$ cat config.mk
export PLATFORM = asap7
export DESIGN_NAME = mem_req_ctrl
export DESIGN_NICKNAME = d
export VERILOG_FILES = /design/src/rtl/mem_req_ctrl.sv
export SDC_FILE = /design/constraint.sdc
export NUM_CORES = 1
export LEC_CHECK = 0
export BUFFER_PORTS_ARGS = -buffer_cell BUFx2_ASAP7_75t_R
export CORE_AREA = 1 1 8.6 8.8
export CORNER = BC
export CTS_CLUSTER_DIAMETER = 20
export DETAILED_ROUTE_END_ITERATION = 8
export DIE_AREA = 0 0 9.6 9.8
export GPL_ROUTABILITY_DRIVEN = 0
export GPL_TIMING_DRIVEN = 0
export MAX_ROUTING_LAYER = M5
export PLACE_DENSITY = 0.9
export SYNTH_ARGS = -nofsm -noshare
export SYNTH_HDL_FRONTEND = slang
export SYNTH_SLANG_ARGS = --single-unit
$ cat constraint.sdc
# times in ps, capacitances in fF
create_clock -name clk -period 240 [get_ports clk]
set_input_delay 48 -clock clk [delete_from_list [all_inputs] [get_ports clk]]
set_output_delay 48 -clock clk [all_outputs]
set_load 3 [all_outputs]
$ cat src/rtl/mem_req_ctrl.sv
`default_nettype none
// ============================================================================
// Module      : mem_req_ctrl
// Description : Single-port RAM request controller. Accepts read/write
//               requests, drives the RAM port combinationally, and returns
//               read data through a valid/ready response channel holding one
//               response in flight. Optional macro MEM_REQ_CTRL_CLEAR_EN adds
//               a post-reset sweep that zeroes every RAM word.
// Revision    : 1.0 - initial release
// ============================================================================
module mem_req_ctrl #(
    parameter int DATA_W    = 32,
    parameter int NUM_WORDS = 256,
    parameter int ADDR_W    = $clog2(NUM_WORDS),
    parameter int RD_LAT    = 1
) (
    input  logic              clk,
    input  logic              rst_n,
    input  logic              req_valid,
    output logic              req_ready,
    input  logic              req_we,
    input  logic [ADDR_W-1:0] req_addr,
    input  logic [DATA_W-1:0] req_wdata,
    output logic              rsp_valid,
    input  logic              rsp_ready,
    output logic [DATA_W-1:0] rsp_rdata,
    output logic [ADDR_W-1:0] ram_addr,
    output logic              ram_wren,
    output logic              ram_rden,
    output logic [DATA_W-1:0] ram_wdata,
    input  logic [DATA_W-1:0] ram_rdata,
    output logic              busy
);

`ifdef MEM_REQ_CTRL_CLEAR_EN
    typedef enum logic [1:0] {
        ST_CLEAR = 2'd0,
        ST_IDLE  = 2'd1,
        ST_RESP  = 2'd2
    } state_t;
    localparam state_t c_RST_STATE = ST_CLEAR;
    // Terminal count compared exactly, so non-power-of-2 depths stop on time
    localparam logic [ADDR_W-1:0] c_LAST_ADDR = ADDR_W'(NUM_WORDS - 1);
`else
    typedef enum logic [1:0] {
        ST_IDLE  = 2'd1,
        ST_RESP  = 2'd2
    } state_t;
    localparam state_t c_RST_STATE = ST_IDLE;
`endif

    // One extra bit so the range compare works when NUM_WORDS == 2**ADDR_W
    localparam logic [ADDR_W:0] c_NUM_WORDS = (ADDR_W + 1)'(NUM_WORDS);

    state_t state_q, state_d;
    logic   w_accept;
    logic   w_in_range;

    assign w_in_range = ({1'b0, req_addr} < c_NUM_WORDS);
    assign rsp_valid  = (state_q == ST_RESP);
    assign busy       = (state_q != ST_IDLE);

    // State register
    always_ff @(posedge clk or negedge rst_n) begin
        if (!rst_n) begin
            state_q <= c_RST_STATE;
        end else begin
            state_q <= state_d;
        end
    end

`ifdef MEM_REQ_CTRL_CLEAR_EN
    logic [ADDR_W-1:0] cnt_q, cnt_d;

    // Clear sweep address counter
    always_ff @(posedge clk or negedge rst_n) begin
        if (!rst_n) begin
            cnt_q <= '0;
        end else begin
            cnt_q <= cnt_d;
        end
    end
`endif

    // Next state, handshake and RAM port drive; enables are masked during reset
    always_comb begin
        state_d   = state_q;
        req_ready = 1'b0;
        ram_addr  = req_addr;
        ram_wdata = req_wdata;
        ram_wren  = 1'b0;
        ram_rden  = 1'b0;
        w_accept  = 1'b0;
`ifdef MEM_REQ_CTRL_CLEAR_EN
        cnt_d     = cnt_q;
`endif
        case (state_q)
`ifdef MEM_REQ_CTRL_CLEAR_EN
            ST_CLEAR: begin
                ram_addr  = cnt_q;
                ram_wdata = '0;
                ram_wren  = rst_n;
                if (cnt_q == c_LAST_ADDR) begin
                    cnt_d   = '0;
                    state_d = ST_IDLE;
                end else begin
                    cnt_d = cnt_q + ADDR_W'(1);
                end
            end
`endif
            ST_IDLE: begin
                req_ready = 1'b1;
            end
            ST_RESP: begin
                // A new request can only be taken once the held response leaves
                req_ready = rsp_ready;
                if (rsp_ready) begin
                    state_d = ST_IDLE;
                end
            end
            default: begin
                state_d = c_RST_STATE;
            end
        endcase

        w_accept = req_valid & req_ready & rst_n;
        if (w_accept) begin
            // Out-of-range requests are accepted but never touch the RAM
            if (w_in_range) begin
                ram_wren = req_we;
                ram_rden = ~req_we;
            end
            if (!req_we) begin
                state_d = ST_RESP;
            end
        end
    end

    generate
        if (RD_LAT == 0) begin : g_lat0
            logic [DATA_W-1:0] hold_q, hold_d;

            // Combinational RAM: capture the word at acceptance
            always_comb begin
                hold_d = hold_q;
                if (w_accept && !req_we) begin
                    hold_d = w_in_range ? ram_rdata : '0;
                end
            end

            // Response hold register
            always_ff @(posedge clk or negedge rst_n) begin
                if (!rst_n) begin
                    hold_q <= '0;
                end else begin
                    hold_q <= hold_d;
                end
            end

            assign rsp_rdata = hold_q;
        end else begin : g_lat1
            logic              first_q, first_d;
            logic              oor_q, oor_d;
            logic [DATA_W-1:0] hold_q, hold_d;

            // Registered RAM: data appears in the first RESP cycle, capture it then
            always_comb begin
                first_d = w_accept & ~req_we;
                oor_d   = oor_q;
                hold_d  = hold_q;
                if (first_d) begin
                    oor_d = ~w_in_range;
                end
                if (first_q) begin
                    hold_d = oor_q ? '0 : ram_rdata;
                end
            end

            // Response hold register and first-cycle/out-of-range flags
            always_ff @(posedge clk or negedge rst_n) begin
                if (!rst_n) begin
                    first_q <= 1'b0;
                    oor_q   <= 1'b0;
                    hold_q  <= '0;
                end else begin
                    first_q <= first_d;
                    oor_q   <= oor_d;
                    hold_q  <= hold_d;
                end
            end

            // Pass RAM data straight through in the first cycle, then the copy
            assign rsp_rdata = first_q ? (oor_q ? '0 : ram_rdata) : hold_q;
        end
    endgenerate

endmodule
`default_nettype wire

==> impl_metrics.ini, run 1 <==
[run_status]
status = finished, final reports clean

[global_routing]
grtUsageTotal_pct = 9.72
grt_max_degree = 38
grt_pass1_vias = 2105
overflow = 0
grt_pass1_wl_um = 897

[power]
ir_drop_mv = 3.56
power_uw = 694
p_leak_nw = 18.8
power_density_nw_per_um2 = 18900

[sta]
worst_pin_slew_ps = 120
hold_viol_final = 0
slew_headroom_pct = 62.5
period_share_pct = 94.1
drv_slew = 0
clock.fmax_ghz = 4.43
setup_slack_ps = 14.3
finalClockSkew_ps = 1.77
setup_tns_ps = 0
fin_crit_ps = 226
rsz0062_at_grt = false
setup_viol = 0

[drt]
wl_per_cell_um = 1.52
first_pass_iters = 3
wl_m4_um = 74
antenna_left = 0
via_count = 1996
wl_m3_um = 230
drt-initial-drc-count = 17
viasPerCell = 5.34
wl_m2_um = 189
routed_wl_um = 567
drc_errors = 0

[die]
die_w_um = 9.60
start_util_pct = 43.1
core_um2 = 57.2
fp-row-count = 28
io_pins = 154
die_area_um2 = 94.1
fp.dieH_um = 9.80

[hold_path]
min_path_cells = 2
hold_class = primary input to register
hold_end = state_q[1]
worstHoldStart = rsp_ready

[placement]
portBuffers = 113
dp.final_hpwl_um = 483
dp_slack_ps = 15.9
placed_cells = 367

[critical_path]
critPathArrivalTime_ps = 178
worstSetupStartpoint = rst_n
critical_path_class = primary input to output pin
r2r_cells = 4
startpoint_type = primary input
rrSetupSlack_ps = 115
r2r_end = g_lat1.hold_q[8]
crit_fanout = 37
cp-end-kind = output pin
cp.required_ps = 192
r2r_start = g_lat1.first_q

[cts]
cts_buffers = 5
ctsResizeCount = 0
tritoncts = built
postCtsHoldBufs = 0
cts-root-buf = BUFx2
clk_latency_ps = 36
ctsLongestPathBuffers = 2
path_clk_slew_ps = 21
h-tree-depth = 2
cts_setup_buffers = 0
cts_sinks = 35

[cells_and_area]
multiInputGateArea_um2 = 7.38
seqCellArea_um2 = 13.3
fin_nets = 395
drive_gt1_share_pct = 63.5
mostFrequentLayoutCell = BUFx2
area_growth_pct = 49.3
fillers = 309
fin_cells = 374
num_antenna_cells = 0
final_cell_mix = BUFx2 (158), DFFASRHQNx1 (35), TIEHIx1 (35), NAND2x1 (34), OA21x2 (34)

[synthesis]
avgSynthCellArea_um2 = 0.150
ys_types = 14
yosys_warnings = 1
ys_seq_area_share_pct = 53.9
syn_area_um2 = 24.6
synthCells = 164
synth_seq_cells = 35

[job]
cap_violations = 0
==> flip-flops by register name (all words and copies together), names as in the netlist <==
signal	cells
g_lat1.first_q	1
g_lat1.hold_q	32
state_q	2
==> synthesized netlist by cell type <==
cell type     n  share of area (%)
AND3x1        2               0.71
BUFx2        40                 12
BUFx3         3                1.1
BUFx6f        4                2.4
DFFASRHQNx1  35                 54
INVx1         4               0.71
NAND2x1      34                 12
NOR2x1        2               0.71
OA21x2       34                 14
OAI21x1       2               0.95
OR2x2         1               0.36
OR3x1         1               0.36
TIEHIx1       1               0.18
XNOR2x1       1               0.71
==> worst max-delay path by stage <==
stage | end | slack (ps) | depth (start not counted)
after floorplan | rsp_rdata[10] | 86 | 4
after global placement | ram_rden | 18 | 5
after detailed placement | ram_rden | 16 | 5
after CTS | ram_rden | 15 | 5
after global routing | ram_rden | 8 | 5
final | ram_rden | 14 | 5
==> worst max-delay path, stage by stage <==
cell     delay, ps
BUFx2           48
NAND2x1         32
NOR2x1          10
OA21x2          14
BUFx2           17
==> final cells by class <==
class	count	share of cell area (%)
buffer	47	10.2
clock buffer	7	2.10
inverter	4	0.476
multi-input combinational	77	20.1
sequential	35	36.1
tap	56	4.44
tie	35	4.17
timing repair buffer	113	22.4
==> routing by layer <==
metal	share of wire, %	track usage [%]
M2	33	14.8
M6	0	-
M7	0	-
M4	13	3.80
M3	41	13.1
M5	13	5.66
==> logic make-up (layout without fill, tap and decap cells) <==
group           after synthesis  in the layout  share of synthesized area, %
compound gates               36             36                          15.0
xor+xnor                      1              1                         0.710
buf+inv                      51            171                          16.0
flops                        35             35                          53.9
other cells                   1             35                         0.178
simple gates                 40             40                          14.2
==> power breakdown <==
part | total, mW | switching, mW | internal [mW]
Combinational | 0.270 | 0.137 | 0.133
Clock | 0.144 | 0.0688 | 0.0747
Sequential | 0.280 | 0.0210 | 0.259
Total | 0.694 | 0.227 | 0.467
==> stage by stage <==
| step | util, % | area (um^2) | hold WS [ps] |
|---|---|---|---|
| after floorplan | - | 26.1 | 22.2 |
| after global placement | 63.0 | 36.0 | 36.7 |
| after detailed placement | 63.0 | 36.0 | 37.0 |
| after CTS | 64.3 | 36.8 | 15.3 |
| after global routing | 64.3 | 36.8 | 14.3 |
| final | 64.3 | 36.8 | 16.5 |
Power figures use the tool's default switching activity.
==> inputs of run 2 (changes only) <==
PLACE_DENSITY = unset   (was 0.9)
PLACE_DENSITY_LB_ADDON = 0.15   (was unset)
clock period = 290 ps   (was 240 ps; I/O delays follow)
==> run 2 against run 1 <==
Net effect:
- sequential power shrank 17%
- critical path depth is the same
- utilization shrank 0.59 points
- final area shrank 0.91%
- die area is the same
- total power shrank 23%
- critical path type unchanged
- critical endpoint unchanged
- largest power group unchanged
==> impl_metrics.ini, run 2 (same netlist as run 1, synthesis figures left out) <==
[die]
fp.dieH_um = 9.80
die_w_um = 9.60
die_area_um2 = 94.1
core_um2 = 57.2
fp-row-count = 28
start_util_pct = 43.1
io_pins = 154

[drt]
via_count = 2011
antenna_left = 0
routed_wl_um = 603
first_pass_iters = 2
viasPerCell = 5.39
drt-initial-drc-count = 22
drc_errors = 0
wl_per_cell_um = 1.62

[global_routing]
grtUsageTotal_pct = 10.2
grt_use_m3_pct = 13.5
overflow = 0
busiest_layer = M2
use_m2_pct = 14.7
grt_pass1_wl_um = 925
grt_pass1_vias = 2091
grt_max_degree = 38
gr-usage-m4_pct = 5.10

[power]
p_leak_nw = 18.5
p_seq_share_pct = 43.2
internal-power_uw = 353
pwr-share-clk_pct = 15.3
ir_drop_mv = 2.60
switchingPower_uw = 185
power_density_nw_per_um2 = 14800
power_frac_comb_pct = 41.6
sw_frac_of_total_pct = 34.4

[critical_path]
crit_fanout = 37
r2r_cells = 4
rrSetupSlack_ps = 163
cp.required_ps = 232
worstSetupStartpoint = rst_n
endpoint = ram_rden
critPathArrivalTime_ps = 194
r2r_end = g_lat1.hold_q[18]
cp-end-kind = output pin
critical_path_class = primary input to output pin
r2r_start = g_lat1.first_q
startpoint_type = primary input

[sta]
period_share_pct = 87.0
setup_slack_ps = 37.6
clock.fmax_ghz = 3.96
fin_crit_ps = 252
setup_viol = 0
worst_pin_slew_ps = 128
setup_tns_ps = 0
finalClockSkew_ps = 2.49
drv_slew = 0
rsz0062_at_grt = false
hold_viol_final = 0
slew_headroom_pct = 60.0

[cts]
tritoncts = built
clk_latency_ps = 36
cts_buffers = 5
h-tree-depth = 2
ctsResizeCount = 0
cts_sinks = 35
ctsLongestPathBuffers = 2
cts_setup_buffers = 0
postCtsHoldBufs = 0
path_clk_slew_ps = 21
cts-root-buf = BUFx2

[cells_and_area]
drive_gt1_share_pct = 63.4
stdcell_area_um2 = 36.4
fin_nets = 395
mostFrequentLayoutCell = BUFx2
regMostFlops = g_lat1.hold_q
final_cell_mix = BUFx2 (159), DFFASRHQNx1 (35), TIEHIx1 (35), NAND2x1 (34), OA21x2 (34)
largest_reg_flops = 32
num_antenna_cells = 0
fillers = 339
biggestRegsByFlops = g_lat1.hold_q (32), state_q (2), g_lat1.first_q (1)
final_util_pct = 63.7
area_growth_pct = 47.9

[hold_path]
hold_class = primary input to register

[placement]
dp_slack_ps = 44.1
placed_area_um2 = 36.0
dp.final_hpwl_um = 505
portBuffers = 113

[run_status]
status = finished, final reports clean

[job]
cap_violations = 0
==> run 2: cell count changes in the layout (fill, tap and decap cells not counted), sizes merged <==
cell,delta
BUF,-1
==> run 2: power groups by stage <==
stage / clock (mW) / sequential, mW / combinational, mW
6_report: 0.0820 / 0.232 / 0.223
5_1_grt: 0.0875 / 0.234 / 0.233
4_1_cts: 0.0836 / 0.232 / 0.225
3_5_place_dp: 0 / 0.238 / 0.224
3_3_place_gp: 0 / 0.237 / 0.224
2_1_floorplan: 0 / 0.236 / 0.145
==> run 2: worst min-delay path by stage <==
stage	from	to	slack, ps	depth (start not counted)
3_3_place_gp	g_lat1.hold_q[30]	g_lat1.hold_q[30]	37	1
2_1_floorplan	rst_n	state_q[0]	32	0
6_report	rsp_ready	state_q[1]	27	2
4_1_cts	rsp_ready	state_q[1]	26	2
5_1_grt	rsp_ready	state_q[1]	25	2
3_5_place_dp	g_lat1.hold_q[30]	g_lat1.hold_q[30]	37	1
==> run 2: worst max-delay path: stages <==
cell and delay, ps:
BUFx2 45, NAND2x1 33, NOR2x1 10, OA21x2 14
BUFx2 17
==> run 2: stage by stage <==
| stage | hold slack (ps) | instances | total power [mW] |
|---|---|---|---|
| floorplan | 32.2 | 198 | 0.381 |
| global placement | 36.7 | 367 | 0.460 |
| detailed placement | 37.2 | 367 | 0.462 |
| CTS | 26.0 | 373 | 0.541 |
| global route | 25.1 | 373 | 0.554 |
| finish | 27.3 | 373 | 0.537 |
==> run 2: layout make-up <==
cell class	instances	area [um^2]	share of cell area (%)
Timing Repair Buffer	113	8.24	22.6
Sequential cell	35	13.3	36.4
Multi-Input combinational cell	77	7.38	20.3
Clock buffer	6	0.437	1.20
Inverter	4	0.175	0.480
Tap cell	56	1.63	4.48
Buffer	47	3.76	10.3
Tie cell	35	1.53	4.20
==> run 2: metal layers <==
| layer | vias up | routed length (um) |
|---|---|---|
| M1 | 748 | - |
| M2 | 984 | 190 |
| M3 | 182 | 249 |
| M6 | 0 | 0 |
| M7 | - | 0 |
| M5 | 0 | 76 |
| M4 | 97 | 86 |
